Note: the PDK is modified. The flow below ran on IHP SG13G2 with a modified .lib file, in which the cells' delays, pin capacitances and power were randomly rescaled. The results are therefore not those of the original IHP SG13G2. The other PDK files (.lef, .gds, wire RC) are unchanged.

File: src/rtl/branch_unit_if.sv
// branch_unit_if
//   Groups the branch request channel (execute -> branch unit) and the
//   redirect channel (branch unit -> fetch PC mux) into one bundle.
//   master : execute/fetch side (drives requests, consumes redirects)
//   slave  : branch_unit side
//   Signals:
//     br_valid/br_ready         branch request handshake
//     br_cond, br_pc, br_disp   condition code, branch PC, signed displacement
//     redirect_valid/ready      redirect handshake toward fetch
//     redirect_pc               taken target
//     flush                     squash younger instructions
interface branch_unit_if #(
  parameter int PC_W   = 16,
  parameter int DISP_W = 8
) ();
  logic              br_valid;
  logic              br_ready;
  logic [3:0]        br_cond;
  logic [PC_W-1:0]   br_pc;
  logic [DISP_W-1:0] br_disp;
  logic              redirect_valid;
  logic              redirect_ready;
  logic [PC_W-1:0]   redirect_pc;
  logic              flush;

  modport master (
    output br_valid, br_cond, br_pc, br_disp, redirect_ready,
    input  br_ready, redirect_valid, redirect_pc, flush
  );

  modport slave (
    input  br_valid, br_cond, br_pc, br_disp, redirect_ready,
    output br_ready, redirect_valid, redirect_pc, flush
  );
endinterface

File: src/rtl/branch_unit.sv
// branch_unit
//   Branch resolution unit: holds the architectural flag register {S,Z,C,V},
//   evaluates a 16-entry condition set, computes the PC-relative target and
//   redirects fetch through a valid/ready handshake, then holds a flush window
//   of FLUSH_CYCLES cycles over the wrong-path instructions.
//   Ports:
//     clk, rst_n          clock (rising edge), async active-low reset
//     flag_we, flag_in    flag register write enable / {S,Z,C,V} from ALU
//     flags_q             current flag register
//     taken_cnt           taken-branch count (saturating)
//     resolved_cnt        accepted-branch count (saturating)
//     bif (slave)         branch request + redirect channels, see branch_unit_if
//   Optional feature macro: BRANCH_STATS_EN enables the two statistics
//   counters; when undefined they are tied to zero and no counter flops exist.
//
//   state    | meaning
//   ---------+-------------------------------------------------------------
//   IDLE     | ready for a branch; not-taken branches resolve here
//   REDIRECT | redirect_valid and flush high, waiting for fetch to accept
//   FLUSH    | flush high for the remaining wrong-path cycles
module branch_unit #(
  parameter int PC_W         = 16,
  parameter int DISP_W       = 8,
  parameter int FLUSH_CYCLES = 2
) (
  input  logic        clk,
  input  logic        rst_n,
  input  logic        flag_we,
  input  logic [3:0]  flag_in,
  output logic [3:0]  flags_q,
  output logic [15:0] taken_cnt,
  output logic [15:0] resolved_cnt,
  branch_unit_if.slave bif
);

  localparam logic [1:0] IDLE     = 2'd0;
  localparam logic [1:0] REDIRECT = 2'd1;
  localparam logic [1:0] FLUSH    = 2'd2;

  // Counter is loaded with FLUSH_CYCLES-1 so the FLUSH state lasts exactly
  // FLUSH_CYCLES cycles; the zero case never enters FLUSH.
  localparam logic [3:0] FLUSH_LOAD = (FLUSH_CYCLES == 0) ? 4'd0 : 4'(FLUSH_CYCLES - 1);

  logic [1:0]      state_q, state_d;
  logic [3:0]      cnt_q, cnt_d;
  logic [PC_W-1:0] redirect_pc_q, redirect_pc_d;

  logic [3:0]      eval_flags;
  logic            flag_s, flag_z, flag_c, flag_v;
  logic            taken;
  logic            accept;
  logic [PC_W-1:0] disp_ext;
  logic [PC_W-1:0] target;

  // Flag register: written in every state, never stalls.
  always_ff @(posedge clk or negedge rst_n) begin
    if (!rst_n) flags_q <= 4'h0;
    else if (flag_we) flags_q <= flag_in;
  end

  // A flag write in the acceptance cycle is bypassed into evaluation.
  assign eval_flags = flag_we ? flag_in : flags_q;
  assign flag_s     = eval_flags[3];
  assign flag_z     = eval_flags[2];
  assign flag_c     = eval_flags[1];
  assign flag_v     = eval_flags[0];

  always_comb begin
    taken = 1'b0;
    case (bif.br_cond)
      4'h0:    taken = flag_z;
      4'h1:    taken = flag_s ^ flag_v;
      4'h2:    taken = flag_z | (flag_s ^ flag_v);
      4'h3:    taken = ~flag_z;
      4'h4:    taken = 1'b1;
      4'h5:    taken = ~(flag_s ^ flag_v);
      4'h6:    taken = ~flag_z & ~(flag_s ^ flag_v);
      4'h7:    taken = flag_c;
      4'h8:    taken = ~flag_c;
      4'h9:    taken = flag_c & ~flag_z;
      4'hA:    taken = flag_s;
      4'hB:    taken = ~flag_s;
      4'hC:    taken = flag_v;
      4'hD:    taken = ~flag_v;
      default: taken = 1'b0;
    endcase
  end

  // Sign extension comes from the signed size cast; the sum wraps modulo 2^PC_W.
  assign disp_ext = PC_W'($signed(bif.br_disp));
  assign target   = bif.br_pc + disp_ext + PC_W'(1);

  assign bif.br_ready       = (state_q == IDLE);
  assign accept             = bif.br_valid & bif.br_ready;
  assign bif.redirect_valid = (state_q == REDIRECT);
  assign bif.flush          = (state_q == REDIRECT) | (state_q == FLUSH);
  assign bif.redirect_pc    = redirect_pc_q;

  always_comb begin
    state_d       = state_q;
    cnt_d         = cnt_q;
    redirect_pc_d = redirect_pc_q;
    case (state_q)
      IDLE: begin
        if (accept && taken) begin
          state_d       = REDIRECT;
          redirect_pc_d = target;
        end
      end
      REDIRECT: begin
        if (bif.redirect_ready) begin
          if (FLUSH_CYCLES == 0) begin
            state_d = IDLE;
          end else begin
            state_d = FLUSH;
            cnt_d   = FLUSH_LOAD;
          end
        end
      end
      FLUSH: begin
        if (cnt_q == 4'd0) state_d = IDLE;
        else cnt_d = cnt_q - 4'd1;
      end
      default: state_d = IDLE;
    endcase
  end

  always_ff @(posedge clk or negedge rst_n) begin
    if (!rst_n) begin
      state_q       <= IDLE;
      cnt_q         <= 4'd0;
      redirect_pc_q <= '0;
    end else begin
      state_q       <= state_d;
      cnt_q         <= cnt_d;
      redirect_pc_q <= redirect_pc_d;
    end
  end

`ifdef BRANCH_STATS_EN
  logic [15:0] taken_cnt_q, taken_cnt_d;
  logic [15:0] resolved_cnt_q, resolved_cnt_d;

  // Saturate at all-ones rather than wrapping.
  always_comb begin
    taken_cnt_d    = taken_cnt_q;
    resolved_cnt_d = resolved_cnt_q;
    if (accept) begin
      if (resolved_cnt_q != 16'hFFFF) resolved_cnt_d = resolved_cnt_q + 16'd1;
      if (taken && (taken_cnt_q != 16'hFFFF)) taken_cnt_d = taken_cnt_q + 16'd1;
    end
  end

  always_ff @(posedge clk or negedge rst_n) begin
    if (!rst_n) begin
      taken_cnt_q    <= 16'h0;
      resolved_cnt_q <= 16'h0;
    end else begin
      taken_cnt_q    <= taken_cnt_d;
      resolved_cnt_q <= resolved_cnt_d;
    end
  end

  assign taken_cnt    = taken_cnt_q;
  assign resolved_cnt = resolved_cnt_q;
`else
  assign taken_cnt    = 16'h0;
  assign resolved_cnt = 16'h0;
`endif

endmodule

File: src/flat_wrapper.sv
// flat-port wrapper written by rule: the top's interface ports become plain ports
module branch_unit_flat 
#(
  parameter int PC_W         = 16,
  parameter int DISP_W       = 8,
  parameter int FLUSH_CYCLES = 2
)
  (clk, rst_n, flag_we, flag_in, flags_q, taken_cnt, resolved_cnt, bif_br_valid, bif_br_cond, bif_br_pc, bif_br_disp, bif_redirect_ready, bif_br_ready, bif_redirect_valid, bif_redirect_pc, bif_flush);
  branch_unit_if #(.PC_W(PC_W), .DISP_W(DISP_W)) bif_i ();
  input  logic clk;
  input  logic rst_n;
  input  logic flag_we;
  input  logic [3:0] flag_in;
  output logic [3:0] flags_q;
  output logic [15:0] taken_cnt;
  output logic [15:0] resolved_cnt;
  input wire logic [$bits(bif_i.br_valid)-1:0] bif_br_valid;
  input wire logic [$bits(bif_i.br_cond)-1:0] bif_br_cond;
  input wire logic [$bits(bif_i.br_pc)-1:0] bif_br_pc;
  input wire logic [$bits(bif_i.br_disp)-1:0] bif_br_disp;
  input wire logic [$bits(bif_i.redirect_ready)-1:0] bif_redirect_ready;
  output wire logic [$bits(bif_i.br_ready)-1:0] bif_br_ready;
  output wire logic [$bits(bif_i.redirect_valid)-1:0] bif_redirect_valid;
  output wire logic [$bits(bif_i.redirect_pc)-1:0] bif_redirect_pc;
  output wire logic [$bits(bif_i.flush)-1:0] bif_flush;
  assign bif_i.br_valid = bif_br_valid;
  assign bif_i.br_cond = bif_br_cond;
  assign bif_i.br_pc = bif_br_pc;
  assign bif_i.br_disp = bif_br_disp;
  assign bif_i.redirect_ready = bif_redirect_ready;
  assign bif_br_ready = bif_i.br_ready;
  assign bif_redirect_valid = bif_i.redirect_valid;
  assign bif_redirect_pc = bif_i.redirect_pc;
  assign bif_flush = bif_i.flush;
  branch_unit #(.PC_W(PC_W), .DISP_W(DISP_W), .FLUSH_CYCLES(FLUSH_CYCLES)) u_core (.clk(clk), .rst_n(rst_n), .flag_we(flag_we), .flag_in(flag_in), .flags_q(flags_q), .taken_cnt(taken_cnt), .resolved_cnt(resolved_cnt), .bif(bif_i));
endmodule
File: config.mk
export PLATFORM = ihp-sg13g2
export DESIGN_NAME = branch_unit_flat
export DESIGN_NICKNAME = d
export VERILOG_FILES = /design/src/rtl/branch_unit_if.sv /design/src/rtl/branch_unit.sv /design/src/flat_wrapper.sv
export SDC_FILE = /design/constraint.sdc
export NUM_CORES = 1
export LEC_CHECK = 0
export ABC_AREA = 1
export CORE_MARGIN = 20
export CORE_UTILIZATION = 50
export DETAILED_ROUTE_END_ITERATION = 6
export DONT_BUFFER_PORTS = 1
export GPL_TIMING_DRIVEN = 0
export HOLD_SLACK_MARGIN = 0.12
export LIB_FILES = /design/modified/sg13g2_stdcell_typ_1p20V_25C.lib
export PLACE_DENSITY = 0.67
export SETUP_SLACK_MARGIN = 0.4
export SYNTH_ARGS = -nofsm -noshare
export SYNTH_HDL_FRONTEND = slang
export SYNTH_SLANG_ARGS = --single-unit
File: constraint.sdc
create_clock -name clk -period 2.69 [get_ports clk]
set_input_delay 0.538 -clock clk [delete_from_list [all_inputs] [get_ports clk]]
set_output_delay 0.538 -clock clk [all_outputs]
set_load 0.02 [all_outputs]
File: ihp-sg13g2_excerpts/config.mk
# Excerpt of ihp-sg13g2/config.mk
# The design's config.mk overrides what is set with ?=.
export DONT_USE_CELLS += \
sg13g2_lgcp_1 \
sg13g2_sighold \
sg13g2_slgcp_1 \
sg13g2_dfrbp_2
export MIN_ROUTING_LAYER    ?= Metal2
export MAX_ROUTING_LAYER    ?= Metal5
File: ihp-sg13g2_excerpts/tech.lef
# Excerpt of ihp-sg13g2/lef/sg13g2_tech.lef
LAYER Metal2
  TYPE ROUTING ;
  DIRECTION VERTICAL ;
  PITCH 0.48 ;
  WIDTH 0.20 ;
END Metal2
LAYER Metal3
  TYPE ROUTING ;
  DIRECTION HORIZONTAL ;
  PITCH 0.42 ;
  WIDTH 0.20 ;
END Metal3
LAYER Metal4
  TYPE ROUTING ;
  DIRECTION VERTICAL ;
  PITCH 0.48 ;
  WIDTH 0.20 ;
END Metal4
LAYER Metal5
  TYPE ROUTING ;
  DIRECTION HORIZONTAL ;
  PITCH 0.42 ;
  WIDTH 0.20 ;
END Metal5
# Excerpt of ihp-sg13g2/lef/sg13g2_stdcell.lef
SITE CoreSite
  CLASS CORE ;
  SIZE 0.48 BY 3.78 ;
END CoreSite
File: ihp-sg13g2_excerpts/setRC.tcl
# Excerpt of ihp-sg13g2/setRC.tcl
# kohm/um and pF/um, for estimates until the routed wires are extracted.
set_layer_rc -layer Metal2 -resistance 2.53519E-03 -capacitance 1.69121E-04
set_layer_rc -layer Metal3 -resistance 1.54329E-03 -capacitance 1.82832E-04
set_layer_rc -layer Metal4 -resistance 6.31424E-04 -capacitance 1.66454E-04
set_layer_rc -layer Metal5 -resistance 6.84051E-04 -capacitance 8.57431E-05
set_wire_rc -signal -resistance 2.07259E-03 -capacitance 1.73072E-04
set_wire_rc -clock -resistance 2.48603E-03 -capacitance 1.44812E-04
File: ihp-sg13g2_excerpts/modified/cells.lib
/* modified .lib: these are not the original PDK's values */
/* An excerpt, not the whole library; the values are the modified ones that the flow read. It holds,
   for a selection of cell families, the type with the most instances after synthesis (run 1). It
   also covers part of the worst setup path after synthesis (run 1). Delay tables are given for some
   arcs of that path, cut to the rows and columns near its slews and loads. Where several tables fit
   an arc's edges, the slowest sets its delay; tables that set no delay on this path are left out.
   Further tables are examples, with their first few index points only. Everything else is left out.
   */
/* /design/modified/sg13g2_stdcell_typ_1p20V_25C.lib (modified) */
library (sg13g2_stdcell_typ_1p20V_25C) {
  delay_model : table_lookup;
  capacitive_load_unit (1,pf);
  leakage_power_unit : "1pW";
  time_unit : "1ns";
  voltage_unit : "1V";
  nom_voltage : 1.2;
  power_lut_template (POWER_7x7ds1) {
    variable_1 : input_transition_time;
    variable_2 : total_output_net_capacitance;
  }
  lu_table_template (TIMING_DELAY_7x7ds1) {
    variable_1 : input_net_transition;
    variable_2 : total_output_net_capacitance;
  }
  power_lut_template (passive_POWER_7x1ds1) {
    variable_1 : input_transition_time;
  }
  cell (sg13g2_a21oi_1) {
    area : 9.072;
    cell_leakage_power : 149.965;
    pin (Y) {
      direction : "output";
      function : "!((A1*A2)+B1)";
      timing () {
        related_pin : "A1";
        timing_sense : negative_unate;
        timing_type : combinational;
        cell_rise (TIMING_DELAY_7x7ds1) {
          index_1 ("0.0186, 0.0966, 0.174");
          index_2 ("0.001, 0.0234");
          values ( \
            "0.0239242, 0.0911385", \
            "0.0370504, 0.107693", \
            "0.0442357, 0.121611" \
          );
        }
      }
      internal_power () {
        related_pin : "B1";
        rise_power (POWER_7x7ds1) {
          index_1 ("0.0186, 0.0966");
          index_2 ("0.001, 0.0234");
          values ( \
            "0.00176382, 0.00211574", \
            "0.00171707, 0.00192001" \
          );
        }
      }
    }
    pin (A1) {
      direction : "input";
      capacitance : 0.00268239;
      rise_capacitance : 0.00265747;
      fall_capacitance : 0.00270731;
    }
    pin (A2) {
      direction : "input";
      capacitance : 0.00271405;
      rise_capacitance : 0.00275528;
      fall_capacitance : 0.00267281;
    }
    pin (B1) {
      direction : "input";
      capacitance : 0.00256168;
      rise_capacitance : 0.00262443;
      fall_capacitance : 0.00249893;
    }
  }
  cell (sg13g2_and2_1) {
    area : 9.072;
    cell_leakage_power : 148.619;
    pin (X) {
      direction : "output";
      function : "(A*B)";
      timing () {
        related_pin : "A";
        timing_sense : positive_unate;
        timing_type : combinational;
        cell_rise (TIMING_DELAY_7x7ds1) {
          index_1 ("0.0186, 0.0966");
          index_2 ("0.001, 0.0234, 0.039");
          values ( \
            "0.0344747, 0.0702426, 0.0929682", \
            "0.0512133, 0.0874874, 0.110173" \
          );
        }
      }
    }
    pin (A) {
      direction : "input";
      capacitance : 0.00213575;
      rise_capacitance : 0.00213727;
      fall_capacitance : 0.00213422;
    }
    pin (B) {
      direction : "input";
      capacitance : 0.00213034;
      rise_capacitance : 0.00217518;
      fall_capacitance : 0.0020855;
    }
  }
  cell (sg13g2_buf_1) {
    area : 7.2576;
    cell_leakage_power : 81.6346;
    pin (X) {
      direction : "output";
      function : "A";
      internal_power () {
        related_pin : "A";
        rise_power (POWER_7x7ds1) {
          index_1 ("0.0186, 0.0966, 0.174");
          index_2 ("0.001, 0.0234, 0.039");
          values ( \
            "0.00405724, 0.00434834, 0.00434086", \
            "0.00386457, 0.00410317, 0.0041577", \
            "0.00389154, 0.00406657, 0.00407269" \
          );
        }
      }
    }
    pin (A) {
      direction : "input";
      capacitance : 0.00203705;
      rise_capacitance : 0.00206346;
      fall_capacitance : 0.00201065;
    }
  }
  cell (sg13g2_buf_8) {
    area : 23.5872;
    pin (X) {
      direction : "output";
      function : "A";
      timing () {
        related_pin : "A";
        timing_sense : positive_unate;
        timing_type : combinational;
        cell_rise (TIMING_DELAY_7x7ds1) {
          index_1 ("0.0186, 0.0966");
          index_2 ("0.001, 0.1872");
          values ( \
            "0.0363158, 0.0836622", \
            "0.060891, 0.109002" \
          );
        }
      }
    }
    pin (A) {
      direction : "input";
      capacitance : 0.0077092;
      rise_capacitance : 0.00783797;
      fall_capacitance : 0.00758045;
    }
  }
  cell (sg13g2_dfrbpq_1) {
    area : 48.9888;
    cell_leakage_power : 530.937;
    pin (Q) {
      direction : "output";
      function : "IQ";
      timing () {
        related_pin : "CLK";
        timing_sense : non_unate;
        timing_type : rising_edge;
        cell_rise (TIMING_DELAY_7x7ds1) {
          index_1 ("0.0186, 0.0966, 0.174");
          index_2 ("0.001, 0.0234, 0.039");
          values ( \
            "0.0953503, 0.135149, 0.161572", \
            "0.118269, 0.158418, 0.184912", \
            "0.133927, 0.174003, 0.200489" \
          );
        }
      }
    }
    pin (CLK) {
      direction : "input";
      capacitance : 0.00318513;
      rise_capacitance : 0.00341475;
      fall_capacitance : 0.00291724;
      internal_power () {
        rise_power (passive_POWER_7x1ds1) {
          index_1 ("0.0186, 0.0966");
          values ( \
            "0.00740136, 0.00714254" \
          );
        }
      }
    }
    pin (D) {
      direction : "input";
      capacitance : 0.00163256;
      rise_capacitance : 0.00162096;
      fall_capacitance : 0.00164418;
    }
    pin (RESET_B) {
      direction : "input";
      capacitance : 0.00584966;
      rise_capacitance : 0.00586108;
      fall_capacitance : 0.00584014;
    }
    ff (IQ,IQN) {
      clear : "RESET_B'";
      clocked_on : "CLK";
      next_state : "D";
    }
  }
  cell (sg13g2_inv_1) {
    area : 5.4432;
    cell_leakage_power : 80.0141;
    pin (Y) {
      direction : "output";
      function : "!(A)";
    }
    pin (A) {
      direction : "input";
      capacitance : 0.0028101;
      rise_capacitance : 0.00286082;
      fall_capacitance : 0.0027594;
    }
  }
  cell (sg13g2_inv_4) {
    area : 10.8864;
    pin (Y) {
      direction : "output";
      function : "!(A)";
      timing () {
        related_pin : "A";
        timing_sense : negative_unate;
        timing_type : combinational;
        cell_rise (TIMING_DELAY_7x7ds1) {
          index_1 ("0.0966, 0.174");
          index_2 ("0.001, 0.0936");
          values ( \
            "0.0282701, 0.11541", \
            "0.0345535, 0.145909" \
          );
        }
      }
    }
    pin (A) {
      direction : "input";
      capacitance : 0.0109967;
      rise_capacitance : 0.0111939;
      fall_capacitance : 0.0107994;
    }
  }
  cell (sg13g2_mux2_2) {
    area : 19.9584;
    cell_leakage_power : 402.08;
    pin (X) {
      direction : "output";
      function : "(!S*A0)+(S*A1)";
      timing () {
        related_pin : "S";
        timing_sense : negative_unate;
        timing_type : combinational;
        when : "(A0 * !A1)";
        cell_fall (TIMING_DELAY_7x7ds1) {
          index_1 ("0.0186, 0.0966, 0.174");
          index_2 ("0.001, 0.0468, 0.078");
          values ( \
            "0.137566, 0.205156, 0.237867", \
            "0.166253, 0.23406, 0.266603", \
            "0.184577, 0.252217, 0.284903" \
          );
        }
      }
    }
    pin (A0) {
      direction : "input";
      capacitance : 0.00310473;
      rise_capacitance : 0.00314894;
      fall_capacitance : 0.00306051;
    }
    pin (A1) {
      direction : "input";
      capacitance : 0.0032203;
      rise_capacitance : 0.00326467;
      fall_capacitance : 0.00317594;
    }
    pin (S) {
      direction : "input";
      capacitance : 0.00564724;
      rise_capacitance : 0.00569923;
      fall_capacitance : 0.00559524;
    }
  }
  cell (sg13g2_nand2_1) {
    area : 7.2576;
    cell_leakage_power : 80.4331;
    pin (Y) {
      direction : "output";
      function : "!(A*B)";
      timing () {
        related_pin : "A";
        timing_sense : negative_unate;
        timing_type : combinational;
        cell_rise (TIMING_DELAY_7x7ds1) {
          index_1 ("0.0186, 0.0966");
          index_2 ("0.001, 0.0234, 0.039");
          values ( \
            "0.0122677, 0.0469046, 0.0702518", \
            "0.023601, 0.069937, 0.0941171" \
          );
        }
      }
    }
    pin (A) {
      direction : "input";
      capacitance : 0.00297251;
      rise_capacitance : 0.00301547;
      fall_capacitance : 0.00292955;
    }
    pin (B) {
      direction : "input";
      capacitance : 0.00306746;
      rise_capacitance : 0.00318891;
      fall_capacitance : 0.00294601;
    }
  }
  cell (sg13g2_nor2_1) {
    area : 7.2576;
    cell_leakage_power : 95.362;
    pin (Y) {
      direction : "output";
      function : "!(A+B)";
      timing () {
        related_pin : "B";
        timing_sense : negative_unate;
        timing_type : combinational;
        cell_fall (TIMING_DELAY_7x7ds1) {
          index_1 ("0.0186, 0.0966");
          index_2 ("0.001, 0.0234");
          values ( \
            "0.0182091, 0.0612047", \
            "0.0358531, 0.0994182" \
          );
        }
      }
    }
    pin (A) {
      direction : "input";
      capacitance : 0.00331434;
      rise_capacitance : 0.00328328;
      fall_capacitance : 0.00334541;
    }
    pin (B) {
      direction : "input";
      capacitance : 0.00318178;
      rise_capacitance : 0.00326212;
      fall_capacitance : 0.00310142;
    }
  }
  cell (sg13g2_o21ai_1) {
    area : 9.072;
    cell_leakage_power : 154.501;
    pin (Y) {
      direction : "output";
      function : "!((A1+A2)*B1)";
      timing () {
        related_pin : "A2";
        timing_sense : negative_unate;
        timing_type : combinational;
        cell_rise (TIMING_DELAY_7x7ds1) {
          index_1 ("0.0186, 0.0966, 0.174");
          index_2 ("0.001, 0.0234");
          values ( \
            "0.0502961, 0.186073", \
            "0.0755918, 0.216713", \
            "0.0933461, 0.246644" \
          );
        }
      }
    }
    pin (A1) {
      direction : "input";
      capacitance : 0.00418072;
      rise_capacitance : 0.00429558;
      fall_capacitance : 0.00406586;
    }
    pin (A2) {
      direction : "input";
      capacitance : 0.00414234;
      rise_capacitance : 0.00437415;
      fall_capacitance : 0.00391054;
    }
    pin (B1) {
      direction : "input";
      capacitance : 0.00397994;
      rise_capacitance : 0.00409153;
      fall_capacitance : 0.00386835;
    }
  }
  cell (sg13g2_or2_1) {
    area : 9.072;
    cell_leakage_power : 147.066;
    pin (X) {
      direction : "output";
      function : "(A+B)";
      timing () {
        related_pin : "A";
        timing_sense : positive_unate;
        timing_type : combinational;
        cell_rise (TIMING_DELAY_7x7ds1) {
          index_1 ("0.0186, 0.0966");
          index_2 ("0.001, 0.0234");
          values ( \
            "0.0293107, 0.0636173", \
            "0.0486358, 0.0832146" \
          );
        }
      }
    }
    pin (A) {
      direction : "input";
      capacitance : 0.00261688;
      rise_capacitance : 0.00260686;
      fall_capacitance : 0.00262688;
    }
    pin (B) {
      direction : "input";
      capacitance : 0.00243495;
      rise_capacitance : 0.0024899;
      fall_capacitance : 0.00237999;
    }
  }
  cell (sg13g2_tielo) {
    area : 7.2576;
    cell_leakage_power : 39.3366;
    pin (L_LO) {
      direction : "output";
      function : "0";
    }
  }
  cell (sg13g2_xnor2_1) {
    area : 14.5152;
    cell_leakage_power : 243.459;
    pin (Y) {
      direction : "output";
      function : "!(A^B)";
      timing () {
        related_pin : "A";
        timing_sense : non_unate;
        timing_type : combinational;
        cell_rise (TIMING_DELAY_7x7ds1) {
          index_1 ("0.0186, 0.0966");
          index_2 ("0.001, 0.0234");
          values ( \
            "0.0326377, 0.111849", \
            "0.0491627, 0.13115" \
          );
        }
      }
    }
    pin (A) {
      direction : "input";
      capacitance : 0.00505961;
      rise_capacitance : 0.00508948;
      fall_capacitance : 0.00502974;
    }
    pin (B) {
      direction : "input";
      capacitance : 0.00457948;
      rise_capacitance : 0.00459865;
      fall_capacitance : 0.00456031;
    }
  }
}
The following results are with the modified .lib, not the original.
* Yosys cells after proc, flatten, opt, wreduce, memory -nomap -nowiden
Index checks and enable logic that the tools add are counted.
** Word-level totals
- Register bits :: 26
- Input port bits :: 37
- Output and inout port bits :: 55
- Logic and storage cells :: 54
** Cells by class
- $add $sub $neg :: 3
- Equality and inequality tests :: 19
- Muxes and demuxes :: 9
- Bitwise logic cells :: 11
- Reduce and logical (&&, ||, !) cells :: 8
** Operators with widths (count)
- $eq 4x4->1 const B :: 6
- $add 16x1->16 const B :: 1
- $add 16x16->16 :: 1
- $eq 4x3->1 const B :: 4
- $pmux 1 s14 :: 1
- $mux 4 :: 3
- $eq 4x2->1 const B :: 2
- $logic_not 4->1 :: 2
- $ne 2x2->1 const B :: 4
- $pmux 4 s2 :: 1
- $mux 2 :: 3
- $pmux 2 s3 :: 1
- $reduce_and 3->1 :: 2
- $not 1->1 :: 5
- $eq 4x1->1 const B :: 1
- $sub 4x1->4 const B :: 1
- $and 1x1->1 :: 3
- $eq 2x1->1 const B :: 1
- $eq 2x2->1 const B :: 1
- $logic_not 2->1 :: 1
- $or 1x1->1 :: 2
- $reduce_and 2->1 :: 1
- $reduce_bool 2->1 :: 1
- $logic_and 1x1->1 :: 1
- $xor 1x1->1 :: 1

* Longest topological paths before layout
Gate-level depths: netlist (run 1).
- Depth after elaboration :: 8
- Depth in mapped cells :: 21
- Depth with buffers taken out :: 21

* Least setup slack after synthesis (run 1)
No wires, ideal clock.
- Path type :: input -> register
- Start :: in flag_we
- End :: reg u_core.redirect_pc_q[14], in the netlist u_core.bif.redirect_pc[14]
- Data arrival time :: 1.181 ns
- Required time :: 2.621 ns
- Path slack :: 1.440 ns
- Stages on the path :: 11
- Path buffers :: 1
- Cells stage by stage :: mux2_2 xnor2_1 nor2_1 o21ai_1 nand2_1 nand2_1 nand3_1 inv_4 buf_8 nand3_1 nand2_1
** On the way
- Cells in the longest elaborated chain, start to end :: 7
** Ends and longest elaborated chain
- start: declaration :: RTL line flat_wrapper.sv:12 : input logic flag_we;
- $mux 4 *
- $xor 1x1->1
- $not 1->1 :: RTL line branch_unit.sv:76, branch_unit.sv:77
- $and 1x1->1 :: RTL line branch_unit.sv:77 : 4'h6: taken = ~flag_z & ~(flag_s ^ flag_v);
- $pmux 1 s14 * :: RTL line branch_unit.sv:70 : case (bif.br_cond)
- $logic_and 1x1->1 * :: RTL line branch_unit.sv:105 : if (accept && taken) begin
- $reduce_and 2->1 (no source line) *
- end signal: assignment :: RTL line branch_unit.sv:136 : redirect_pc_q <= redirect_pc_d;
- end: declaration :: RTL line branch_unit.sv:46 : logic [PC_W-1:0] redirect_pc_q, redirect_pc_d;
Mark *: on every way between the ends. The rest lies on a longest branch, timed or not.
A chain may end at the register's enable or synchronous reset.

* Final worst setup path (run 1)
- Start :: in flag_we
- End :: reg u_core.redirect_pc_q[13], in the netlist u_core.bif.redirect_pc[13]
The elaborated chain is that of the path after synthesis.

* Use of the excerpt's cells after synthesis (run 1)
** Instances and area
- buf_1 :: count 34, area of all instances 246.8 um2
- nand2_1 :: count 31, area of all instances 225.0 um2
- dfrbpq_1 :: count 26, area of all instances 1273.7 um2
- inv_1 :: count 26, area of all instances 141.5 um2
- a21oi_1 :: count 25, area of all instances 226.8 um2
- nor2_1 :: count 24, area of all instances 174.2 um2
- o21ai_1 :: count 14, area of all instances 127.0 um2
- xnor2_1 :: count 13, area of all instances 188.7 um2
- and2_1 :: count 4, area of all instances 36.3 um2
- buf_8 :: count 2, area of all instances 47.2 um2
- mux2_2 :: count 2, area of all instances 39.9 um2
- inv_4 :: count 1, area of all instances 10.9 um2
- or2_1 :: count 1, area of all instances 9.1 um2
- tielo :: count 1, area of all instances 7.3 um2
- other types (9) :: count 54, area of all instances 576.9 um2
- total :: count 258, area of all instances 3331.1 um2

* Cell delays on the worst setup path before layout (run 1)
No wires, ideal clock.
** Launch
- Path type :: input -> register
- Input arrival :: 0.5380 ns
** Arcs
- mux2_2 :: timing arc S to X, edge in and out rise to fall, slew at the input 0.0000 ns, load capacitance 0.0146 pF, cell delay 0.1508 ns, output arrival 0.6888 ns
- xnor2_1 :: timing arc A to Y, edge in and out fall to rise, slew at the input 0.0465 ns, load capacitance 0.0085 pF, cell delay 0.0656 ns, output arrival 0.7544 ns
- nor2_1 :: timing arc B to Y, edge in and out rise to fall, slew at the input 0.0617 ns, load capacitance 0.0039 pF, cell delay 0.0350 ns, output arrival 0.7894 ns
- o21ai_1 :: timing arc A2 to Y, edge in and out fall to rise, slew at the input 0.0233 ns, load capacitance 0.0030 pF, cell delay 0.0641 ns, output arrival 0.8534 ns
- nand2_1 :: timing arc A to Y, edge in and out rise to fall, slew at the input 0.0579 ns, load capacitance 0.0029 pF, cell delay 0.0273 ns, output arrival 0.8807 ns
- nand2_1 :: timing arc A to Y, edge in and out fall to rise, slew at the input 0.0198 ns, load capacitance 0.0030 pF, cell delay 0.0156 ns, output arrival 0.8963 ns
- nand3_1 :: timing arc A to Y, edge in and out rise to fall, slew at the input 0.0147 ns, load capacitance 0.0255 pF, cell delay 0.1030 ns, output arrival 0.9994 ns
- inv_4 :: timing arc A to Y, edge in and out fall to rise, slew at the input 0.1260 ns, load capacitance 0.0418 pF, cell delay 0.0731 ns, output arrival 1.0724 ns
- buf_8 :: timing arc A to X, edge in and out rise to rise, slew at the input 0.0606 ns, load capacitance 0.0310 pF, cell delay 0.0572 ns, output arrival 1.1297 ns
- nand3_1 :: timing arc C to Y, edge in and out rise to fall, slew at the input 0.0199 ns, load capacitance 0.0029 pF, cell delay 0.0374 ns, output arrival 1.1671 ns
- nand2_1 :: timing arc A to Y, edge in and out fall to rise, slew at the input 0.0267 ns, load capacitance 0.0016 pF, cell delay 0.0144 ns, output arrival 1.1815 ns
** At the end point
- Data arrival time :: 1.1815 ns
- Required time :: 2.6212 ns
- Path slack :: 1.4397 ns

The following results are with the modified .lib, not the original.
==> qor.txt, run 1 <==
====================================================================================================
Startpoint-to-endpoint class of the critical path                                       primary input to flop
Diode insertion count for antenna repair                                                           0
End of the worst register-to-register path                                              u_core.bif.redirect_pc[13]
Average detailed-routed wire length per instance                                             21.6 µm
Detailed-routed wire length on Metal4                                                          69 µm
Initial cell density of the core                                                               54.3%
Vias per std cell                                                                               5.11
Cell count of the worst reg-to-reg path                                                           13
Req. time, crit path                                                                         2.74 ns
Last element of the critical path                                                       u_core.bif.redirect_pc[13]
Fin Clk Skew                                                                              0.00368 ns
Hold Path Class                                                                         flop to flop
Number of well taps                                                                                0
Core ar.                                                                                    6130 µm²
Final Cycle Share                                                                              54.1%
Metal2 Wirelength                                                                            3110 µm
Detailed placer's ending HPWL                                                                5530 µm
Hold violation count in the final report                                                           0
Maximum vdd drop                                                                             2130 µV
Cell count after synthesis                                                                       258
Max transition margin                                                                          92.3%
Reg area                                                                                    1270 µm²
Critical path startpoint                                                                     flag_we
Area of the die                                                                           14,800 µm²
Overall via count from detail_route                                                            1,539
Residual DRC                                                                                       0
Critical path launch point type                                                         primary input
Clock-pin slew reported for the worst setup and hold paths after clock tree synthesis        0.03 ns
Count of cell types in the netlist                                                                23
RSZ-0062 raised after global routing                                                           false
Reg2reg start                                                                           u_core.flags_q[0]
H-tree levels                                                                                      2
All-layer global routing usage                                                                 6.10%
Routability congestion estimate                                                                0.544
CTS root buffer                                                                         sg13g2_buf_4
Global route total overflow                                                                        0
# setup viols final                                                                                0
Width of the die                                                                              122 µm
Antenna violations before repair                                                                   0
Post-synthesis instance area                                                                3330 µm²
Height of the die                                                                             122 µm
Ratio of cells with drive above 1 in the final layout                                          4.32%
Total instance count after detailed placement                                                    294
Total wire length after detailed routing                                                     6520 µm
Number of max-fanout violations in the final report                                                0
Tightest Pin Transition                                                                     0.194 ns
Clock tree sinks                                                                                  26
Kind of end point of the critical path                                                          flop
Number of buffers inserted by hold repair at cts                                                   0
Proportion of synthesized chip area in sequential cells                                        38.2%
Synthesis-stage register bit count                                                                26
Wire length on Metal3                                                                        3330 µm
Number of buffers on the longest clock path                                                        2
Leading cell type in the layout, fill and taps excluded                                 sg13g2_buf_1
Fill cells                                                                                       344
Number of optimization iterations in the first detailed-route pass                                 4
Final min period                                                                             1.46 ns
Critical Path AT                                                                             1.51 ns
Final ANT Viol Nets                                                                                0
Hold Crit Start                                                                         u_core.cnt_q[3]
Post-place instance area                                                                    3590 µm²
Post-CTS setup buffers                                                                             0
Initial DRC Count                                                                                 73
Post-layout instance area                                                                   3690 µm²
CP max FO                                                                                          8
Average cell area after synthesis                                                           12.9 µm²
Post-Layout Cell Count                                                                           301
Multi-input gate area                                                                       1600 µm²
Largest net degree at the start of global routing                                                 27
Synth Warn #                                                                                       1
Count of cells resized by post-cts repair                                                          0
Port Buffers                                                                                       0
Signed area change from the synthesized netlist to the final layout                            10.9%
R2R setup slack                                                                              1.52 ns
Final max-slew violation count                                                                     0
Max Cap Viol                                                                                       0
Inserted Clock Buffers                                                                             5
Number of placement rows                                                                          20
TritonCTS clock tree                                                                           built
Clock insertion delay at the later pin of the skew report                                    0.12 ns
Leakage power summed over all cells                                                           131 nW
Status                                                                                  finished clean
# IOs                                                                                             92
P per Cell Area                                                                           287 nW/µm²
Total Negative Setup Slacks                                                                     0 ns
First-pass GRT wire length                                                                   9760 µm
Via count of the first global-routing pass                                                     1,588
Max Freq                                                                                   0.687 GHz
Net count, final                                                                                 338
Most used cells in the layout excluding fill and tap cells                              sg13g2_buf_1 (39), sg13g2_tielo (32), sg13g2_nand2_1 (31)
====================================================================================================
## per-stage QoR
step	total power (W)	setup slack, ns	hold WS [ns]	utilization [%]
finish	0.00106	1.23	0.171	60.2
floorplan	0.000837	1.44	0.154	-
detailed placement	0.000917	1.10	0.165	58.6
global route	0.00114	1.14	0.188	60.2
global placement	0.000906	1.30	0.162	58.0
CTS	0.00107	1.22	0.170	60.2
## power breakdown
group / switching (W) / total [W] / internal, W
clock network: 0.0000862 / 0.000154 / 0.0000679
logic: 0.000166 / 0.000290 / 0.000124
registers: 0.000133 / 0.000616 / 0.000483
total: 0.000386 / 0.00106 / 0.000674
## routing by layer
| layer | part of all wire, % | GRT usage, % | vias up |
|---|---|---|---|
| Metal1 | - | - | 873 |
| Metal2 | 48 | 13.3 | 658 |
| Metal3 | 51 | 11.3 | 8 |
| Metal4 | 1.1 | 0 | 0 |
| Metal5 | 0 | 0 | - |
## sequential cells by signal, summed over array words and instances (netlist names)
name                    count
u_core.cnt_q                4
u_core.flags_q              4
u_core.bif.redirect_pc     16
u_core.state_q              2
## Yosys cell counts
cell / number / area (µm²)
sg13g2_or2_1: 1 / 9.07
sg13g2_nand3_1: 19 / 172
sg13g2_dfrbpq_1: 26 / 1270
sg13g2_xnor2_1: 13 / 189
sg13g2_buf_8: 2 / 47.2
sg13g2_buf_1: 34 / 247
sg13g2_a21oi_1: 25 / 227
sg13g2_nand4_1: 2 / 21.8
sg13g2_nand3b_1: 1 / 12.7
sg13g2_o21ai_1: 14 / 127
sg13g2_nand2_1: 31 / 225
sg13g2_a22oi_1: 3 / 32.5
sg13g2_nor2_1: 24 / 174
sg13g2_nor3_1: 3 / 27.2
sg13g2_a21o_1: 1 / 12.7
sg13g2_inv_4: 1 / 10.9
sg13g2_mux2_2: 2 / 39.9
sg13g2_and2_1: 4 / 36.3
sg13g2_tielo: 1 / 7.26
sg13g2_inv_1: 26 / 142
sg13g2_xor2_1: 12 / 174
sg13g2_a21oi_2: 1 / 14.5
sg13g2_nand2b_1: 12 / 109
## area by class of cell
type,count,area share [%]
Buffer,36,7.96
Clock buffer,7,2.75
Inverter,27,4.13
Multi-Input combinational cell,168,43.4
Sequential cell,26,34.5
Tie cell,32,6.29
Timing Repair Buffer,5,0.982
## cell families after synthesis
logic type	synth area share, %
compound gates	12.4
mux	1.20
buf+inv	13.4
flops	38.2
other cells	0.218
simple gates	23.6
xor+xnor	10.9
## worst min path at each step
stage                            to  slack, ns  depth (start not counted)
global placement    u_core.cnt_q[3]       0.16                          2
finish              u_core.cnt_q[3]       0.17                          2
CTS                 u_core.cnt_q[3]       0.17                          2
floorplan           u_core.cnt_q[3]       0.15                          2
detailed placement  u_core.cnt_q[3]       0.17                          2
global route        u_core.cnt_q[3]       0.19                          2
## worst max-delay path, cell delays in order
cell,delay (ns)
sg13g2_mux2_2,0.16
sg13g2_xnor2_1,0.08
sg13g2_nor2_1,0.04
sg13g2_o21ai_1,0.07
sg13g2_nand2_1,0.03
sg13g2_nand2_1,0.02
sg13g2_nand3_1,0.14
sg13g2_inv_4,0.05
sg13g2_buf_1,0.13
sg13g2_buf_8,0.07
sg13g2_buf_1,0.10
sg13g2_nor2_1,0.05
sg13g2_a21oi_2,0.02
(Power assumes the default switching activity.)
==> inputs of run 2 (changes only) <==
==> constraint.sdc (replaced) <==
create_clock -name clk -period 1.5 [get_ports clk]
set_input_delay 0.3 -clock clk [delete_from_list [all_inputs] [get_ports clk]]
set_output_delay 0.3 -clock clk [all_outputs]
set_load 0.02 [all_outputs]
The following results are with the modified .lib, not the original.
==> run 2 against run 1 <==
Worst hold slack hardly changed. Sequential power up 80%. Combinational power increased by 83%. Cell count grew 0.66%.
==> qor.txt, run 2 (synthesized netlist as in run 1, its figures left out) <==
====================================================================================================
Largest stage delay on the critical path                                                     0.16 ns
Antenna violations before repair                                                                   0
Average detailed-routed wire length per instance                                             21.9 µm
# IOs                                                                                             92
Hold Crit Start                                                                         u_core.cnt_q[3]
Signed area change from the synthesized netlist to the final layout                            11.9%
# setup viols final                                                                                0
Number of flip-flops in the largest register                                                      16
Vias per std cell                                                                               5.18
Residual DRC                                                                                       0
Number of cells traversed by the worst hold path                                                   2
Clock-pin slew reported for the worst setup and hold paths after clock tree synthesis        0.03 ns
Max Freq                                                                                   0.980 GHz
Critical path launch point type                                                         primary input
Via count of the first global-routing pass                                                     1,609
Routability congestion estimate                                                                0.544
CTS root buffer                                                                         sg13g2_buf_4
Worst-case hold path end point                                                          u_core.cnt_q[3]
Overall via count from detail_route                                                            1,571
Detailed-routed wire length on Metal4                                                          65 µm
End of the worst register-to-register path                                              u_core.bif.redirect_pc[10]
Reg2reg start                                                                           u_core.flags_q[0]
Most used cells in the layout excluding fill and tap cells                              sg13g2_buf_1 (37), sg13g2_tielo (32), sg13g2_nand2_1 (31)
Max Cap Viol                                                                                       0
Leakage power summed over all cells                                                           130 nW
Cell with the largest stage delay on the worst path                                     sg13g2_mux2_2
Largest net degree at the start of global routing                                                 27
Number of buffers inserted by hold repair at cts                                                   0
Leading cell type in the layout, fill and taps excluded                                 sg13g2_buf_1
Hold violation count in the final report                                                           0
Hold Path Class                                                                         flop to flop
Number of optimization iterations in the first detailed-route pass                                 4
Final max-slew violation count                                                                     0
Ratio of cells with drive above 1 in the final layout                                          5.61%
Number of placement rows                                                                          20
All-layer global routing usage                                                                 6.22%
Net count, final                                                                                 340
Kind of end point of the critical path                                                          flop
Final min period                                                                             1.02 ns
Tightest Pin Transition                                                                     0.193 ns
Maximum vdd drop                                                                             4200 µV
Width of the die                                                                              122 µm
Max transition margin                                                                          92.3%
First-pass GRT wire length                                                                   9940 µm
Area of the die                                                                           14,800 µm²
TritonCTS clock tree                                                                           built
Wire length on Metal3                                                                        3400 µm
Total Negative Setup Slacks                                                                     0 ns
Critical Path AT                                                                             1.07 ns
H-tree levels                                                                                      2
Metal2 Wirelength                                                                            3170 µm
Fin Clk Skew                                                                              0.00391 ns
P per Cell Area                                                                           513 nW/µm²
Status                                                                                  finished clean
Port Buffers                                                                                       0
Number of max-fanout violations in the final report                                                0
Cell breakdown of the critical path                                                     mux2_2 -> xnor2_1 -> nor2_1 -> o21ai_1 -> nand2_1 -> nand2_1 -> nand3_1 -> buf_4 -> inv_4 -> buf_4 -> buf_8 -> buf_2 -> nor2_1 -> a21oi_1
Final Cycle Share                                                                              68.0%
Req. time, crit path                                                                         1.55 ns
R2R setup slack                                                                              0.52 ns
Number of buffers on the longest clock path                                                        2
Initial cell density of the core                                                               54.3%
Slack of the critical path                                                                  0.480 ns
Inserted Clock Buffers                                                                             5
Uppermost metal layer occupied by signal nets                                                 Metal4
Worst slack, placed                                                                         0.149 ns
Initial DRC Count                                                                                 55
Core ar.                                                                                    6130 µm²
Final ANT Viol Nets                                                                                0
Cell count of the worst reg-to-reg path                                                           14
Height of the die                                                                             122 µm
Startpoint-to-endpoint class of the critical path                                       primary input to flop
Number of well taps                                                                                0
Clock tree sinks                                                                                  26
RSZ-0062 raised after global routing                                                           false
CP max FO                                                                                          8
Detailed placer's ending HPWL                                                                5530 µm
Global route total overflow                                                                        0
Diode insertion count for antenna repair                                                           0
Clock insertion delay at the later pin of the skew report                                    0.12 ns
Total wire length after detailed routing                                                     6630 µm
====================================================================================================
[run 2: worst max-delay path, delay by kind of cell]
family / cells / cell delay (ns)
AO/OA/AOI/OAI: 2 / 0.10
AND/OR/NAND/NOR: 5 / 0.16
buffers and inverters: 5 / 0.27
multiplexers: 1 / 0.16
XOR/XNOR: 1 / 0.08
[run 2: stage by stage]
stage / total power [W] / std cells / hold slack [ns] / utilization [%] / instance area (µm²)
after floorplan: 0.00150 / 289 / 0.154 / - / 3560
after global placement: 0.00163 / 289 / 0.162 / 58.0 / 3560
after detailed placement: 0.00164 / 294 / 0.165 / 58.6 / 3590
after CTS: 0.00193 / 303 / 0.170 / 60.6 / 3720
after global routing: 0.00206 / 303 / 0.188 / 60.8 / 3730
final: 0.00191 / 303 / 0.171 / 60.8 / 3730
[run 2: final cells by class]
cell class / count / area, µm²
Clock buffer: 7 / 102
Timing Repair Buffer: 7 / 68.9
Tie cell: 32 / 232
Fill cell: 340 / 2410
Buffer: 36 / 294
Inverter: 27 / 152
Multi-Input combinational cell: 168 / 1600
Sequential cell: 26 / 1270
[run 2: metal layers]
layer	vias to the layer above	track usage, %
Metal1	878	-
Metal2	679	13.6
Metal3	14	11.4
Metal4	0	0
Metal5	-	0
[run 2: worst max-delay path by stage]
stage / startpoint / endpoint / slack [ns] / cells past startpoint
after detailed placement: flag_we / u_core.bif.redirect_pc[10] / 0.15 / 13
after floorplan: flag_we / u_core.bif.redirect_pc[14] / 0.49 / 11
final: flag_we / u_core.bif.redirect_pc[10] / 0.48 / 14
after global placement: flag_we / u_core.bif.redirect_pc[10] / 0.35 / 11
after global routing: flag_we / u_core.bif.redirect_pc[10] / 0.41 / 14
after CTS: flag_we / u_core.bif.redirect_pc[10] / 0.43 / 14
[run 2: repair_timing]
| action | 4_1_cts | 5_1_grt |
|---|---|---|
| setup buffers | 2 | 0 |
| pin swaps | 0 | 1 |
| endpoints found under the setup margin | 12 | 12 |
| gates resized for setup | 1 | 3 |
[run 2: report_power, final]
group	switching [W]	total (W)	internal, W
clock network	0.000154	0.000276	0.000122
logic	0.000301	0.000531	0.000230
registers	0.000240	0.00111	0.000865
==> inputs of run 3 (changes only) <==
--- a/config.mk
+++ b/config.mk
@@ -5,7 +5,8 @@
 export SDC_FILE = /design/constraint.sdc
 export NUM_CORES = 1
 export LEC_CHECK = 0
-export ABC_AREA = 1
+export ABC_AREA = 0
+export CORE_ASPECT_RATIO = 1.75
 export CORE_MARGIN = 20
 export CORE_UTILIZATION = 50
 export DETAILED_ROUTE_END_ITERATION = 6
@@ -13,7 +14,7 @@
 export GPL_TIMING_DRIVEN = 0
 export HOLD_SLACK_MARGIN = 0.12
 export LIB_FILES = /design/modified/sg13g2_stdcell_typ_1p20V_25C.lib
-export PLACE_DENSITY = 0.67
+export PLACE_DENSITY = 0.66
 export SETUP_SLACK_MARGIN = 0.4
 export SYNTH_ARGS = -nofsm -noshare
 export SYNTH_HDL_FRONTEND = slang
==> constraint.sdc (replaced) <==
create_clock -name clk -period 1 [get_ports clk]
set_input_delay 0.2 -clock clk [delete_from_list [all_inputs] [get_ports clk]]
set_output_delay 0.2 -clock clk [all_outputs]
set_load 0.02 [all_outputs]
The following results are with the modified .lib, not the original.
==> run 3 against run 2 <==
Sequential power increased by 52%. Cell count decreased by 6.6%. Global-route usage increased by 0.25 points. Flip-flop and latch count unchanged. Register-to-register slack got worse by 0.47 ns.
==> qor.txt, run 3 <==
====================================================================================================
Tightest Pin Transition                                                                     0.138 ns
Width of the die                                                                              103 µm
Leading cell type in the layout, fill and taps excluded                                 sg13g2_buf_1
Number of flip-flops in the largest register                                                      16
Final Cycle Share                                                                              95.0%
TritonCTS clock tree                                                                           built
Largest family of logic cells by synthesized area                                       simple AND/OR/NAND/NOR gates
Clock tree sinks                                                                                  26
Hold violation count in the final report                                                           0
End of the worst register-to-register path                                              u_core.bif.redirect_pc[11]
Antenna violations before repair                                                                   0
Port Buffers                                                                                       0
Final min period                                                                            0.950 ns
Cell count of the worst reg-to-reg path                                                            9
Proportion of synthesized chip area in sequential cells                                        37.2%
Share of the core filled with cells in the final layout                                        63.3%
Critical Path AT                                                                             1.00 ns
Status                                                                                  finished clean
Global route total overflow                                                                        0
Maximum vdd drop                                                                             4030 µV
P per Cell Area                                                                           762 nW/µm²
Max transition margin                                                                          94.5%
Detailed-routed wire length on Metal4                                                         126 µm
RSZ-0062 raised after global routing                                                            true
Number of placement rows                                                                          28
Startpoint-to-endpoint class of the critical path                                       flop to flop
Max Freq                                                                                    1.05 GHz
Synth Warn #                                                                                       1
Final max-slew violation count                                                                     0
Height of the die                                                                             150 µm
Req. time, crit path                                                                         1.05 ns
Kind of end point of the critical path                                                          flop
Final ANT Viol Nets                                                                                0
Reg2reg start                                                                           u_core.flags_q[3]
Top cell type by total area after synthesis                                             sg13g2_dfrbpq_1
CTS root buffer                                                                         sg13g2_buf_4
Clock insertion delay at the later pin of the skew report                                    0.12 ns
Cell with the most instances after synthesis                                            sg13g2_buf_1
Average cell area after synthesis                                                           14.9 µm²
Most used cells in the layout excluding fill and tap cells                              sg13g2_buf_1 (39), sg13g2_tielo (32), sg13g2_dfrbpq_1 (22)
Post-synthesis share of cell area spent on and, or, nand and nor gates                         19.0%
Ratio of cells with drive above 1 in the final layout                                          15.2%
Leakage power summed over all cells                                                           136 nW
Number of buffers inserted by hold repair at cts                                                   0
Vias per std cell                                                                               5.42
Number of well taps                                                                                0
Net count, final                                                                                 320
Overall via count from detail_route                                                            1,534
Hold Path Class                                                                         primary input to asynchronous set/reset pin
H-tree levels                                                                                      2
Total wire length after detailed routing                                                     6990 µm
Clock-pin slew reported for the worst setup and hold paths after clock tree synthesis        0.03 ns
Inserted Clock Buffers                                                                             5
Post-layout instance area                                                                   4180 µm²
Fill cells                                                                                       367
Top FF cell, synth                                                                      sg13g2_dfrbpq_1
Number of optimization iterations in the first detailed-route pass                                 4
First-pass GRT wire length                                                                 10,500 µm
Number of buffers on the longest clock path                                                        2
R2R setup slack                                                                              0.05 ns
All-layer global routing usage                                                                 6.47%
Diode insertion count for antenna repair                                                           0
Top Usage Layer GRT                                                                           Metal2
Share of synthesized area spent on multiplexers                                                12.8%
Area of the die                                                                           15,300 µm²
Fin Clk Skew                                                                              0.00350 ns
Metal2 track demand over resource in global routing                                            18.1%
# setup viols final                                                                                0
Count of cell types in the netlist                                                                31
Number of max-fanout violations in the final report                                                0
Wire length on Metal3                                                                        2830 µm
Critical path launch point type                                                                 flop
Post-synthesis compound-gate area fraction                                                     10.8%
Via count of the first global-routing pass                                                     1,532
Area contributors post-synth                                                            sg13g2_dfrbpq_1 (37%), sg13g2_mux2_1 (11%), sg13g2_xnor2_1 (7.6%)
GR Layer Usage Metal3                                                                          9.11%
Max Cap Viol                                                                                       0
CP max FO                                                                                          7
Initial cell density of the core                                                               51.9%
Initial DRC Count                                                                                 86
Cell count after synthesis                                                                       230
Synthesis-stage register bit count                                                                26
Top cells by count, synth                                                               sg13g2_buf_1 (34), sg13g2_dfrbpq_1 (26), sg13g2_mux2_1 (21)
# IOs                                                                                             92
Average detailed-routed wire length per instance                                             24.7 µm
Metal2 Wirelength                                                                            4040 µm
Post-place instance area                                                                    3750 µm²
Post-synth top area share                                                                      37.2%
Metal4 Usage GRT                                                                                  0%
Detailed placer's ending HPWL                                                                5880 µm
Post-synthesis xor/xnor area fraction                                                          10.2%
Signed area change from the synthesized netlist to the final layout                            22.0%
Post-synthesis instance area                                                                3430 µm²
Largest net degree at the start of global routing                                                 27
Routability congestion estimate                                                                0.547
Residual DRC                                                                                       0
Core ar.                                                                                    6600 µm²
====================================================================================================
## run 3: changes by cell type after synthesis, moves of 6 or more
cell | before | now
sg13g2_a21oi_1 | 25 | 6
sg13g2_inv_1 | 26 | 9
sg13g2_mux2_1 | 0 | 21
sg13g2_nand2_1 | 31 | 19
sg13g2_nand3_1 | 19 | 1
sg13g2_nor2_1 | 24 | 13
sg13g2_o21ai_1 | 14 | 20
sg13g2_xor2_1 | 12 | 6
## run 3: how the worst max path moves through the flow
stage | from | slack [ns] | cells after the start | end
final | u_core.flags_q[3] | 0.05 | 9 | u_core.bif.redirect_pc[11]
after global routing | u_core.flags_q[3] | -0.006 | 9 | u_core.bif.redirect_pc[5]
after CTS | u_core.flags_q[3] | 0.04 | 9 | u_core.bif.redirect_pc[11]
after detailed placement | flag_we | -0.21 | 10 | u_core.bif.redirect_pc[11]
after global placement | bif_br_disp[0] | -0.23 | 8 | u_core.bif.redirect_pc[11]
after floorplan | bif_br_disp[0] | -0.09 | 8 | u_core.bif.redirect_pc[12]
## run 3: repair_timing
action | CTS | global route
endpoints found under the setup margin | 18 | 22
setup buffers | 10 | 1
hold endpoints to repair | 0 | 0
resized for setup | 26 | 11
pin swaps | 5 | 1
## run 3: cells by family (layout without fill, tap and decap cells)
group | after synthesis | after routing
compound gates | 37 | 37
buf+inv | 46 | 68
mux | 23 | 23
xor+xnor | 24 | 24
simple gates | 73 | 73
flops | 26 | 26
other cells | 1 | 32
## run 3: layout make-up
cell class                      count  area [µm²]  area share [%]
Clock buffer                        7         102            2.43
Buffer                             37         394            9.42
Tie cell                           32         232            5.56
Inverter                            9        59.9            1.43
Multi-Input combinational cell    157        1870            44.7
Timing Repair Buffer               15         245            5.86
Sequential cell                    26        1280            30.6
## run 3: critical path, cell delays in order, from the launching register on
cell             delay [ns]
sg13g2_dfrbpq_2        0.13
sg13g2_xnor2_1         0.06
sg13g2_mux2_2          0.13
sg13g2_o21ai_1         0.09
sg13g2_mux4_1          0.16
sg13g2_and2_1          0.05
sg13g2_a21o_1          0.04
sg13g2_buf_8           0.05
sg13g2_buf_16          0.04
sg13g2_mux2_1          0.12
## run 3: layer usage
metal   share of wire, %  vias up
Metal4               1.8        0
Metal1                 -      850
Metal5                 0        -
Metal2                58      656
Metal3                40       28
## run 3: per-stage QoR
stage	hold WS [ns]	setup TNS, ns	power [W]	cells	setup slack (ns)
4_1_cts	0.141	0	0.00316	282	0.0417
3_3_place_gp	0.163	-1.65	0.00255	261	-0.226
2_1_floorplan	0.155	-0.616	0.00237	261	-0.0911
6_report	0.137	0	0.00318	283	0.0503
3_5_place_dp	0.163	-2.30	0.00257	265	-0.209
5_1_grt	0.137	-0.0141	0.00338	283	-0.00552
## run 3: where the power goes
part / internal, W / switching [W]
Clock: 0.000183 / 0.000234
Combinational: 0.000606 / 0.000475
Sequential: 0.00130 / 0.000386
Total: 0.00209 / 0.00109
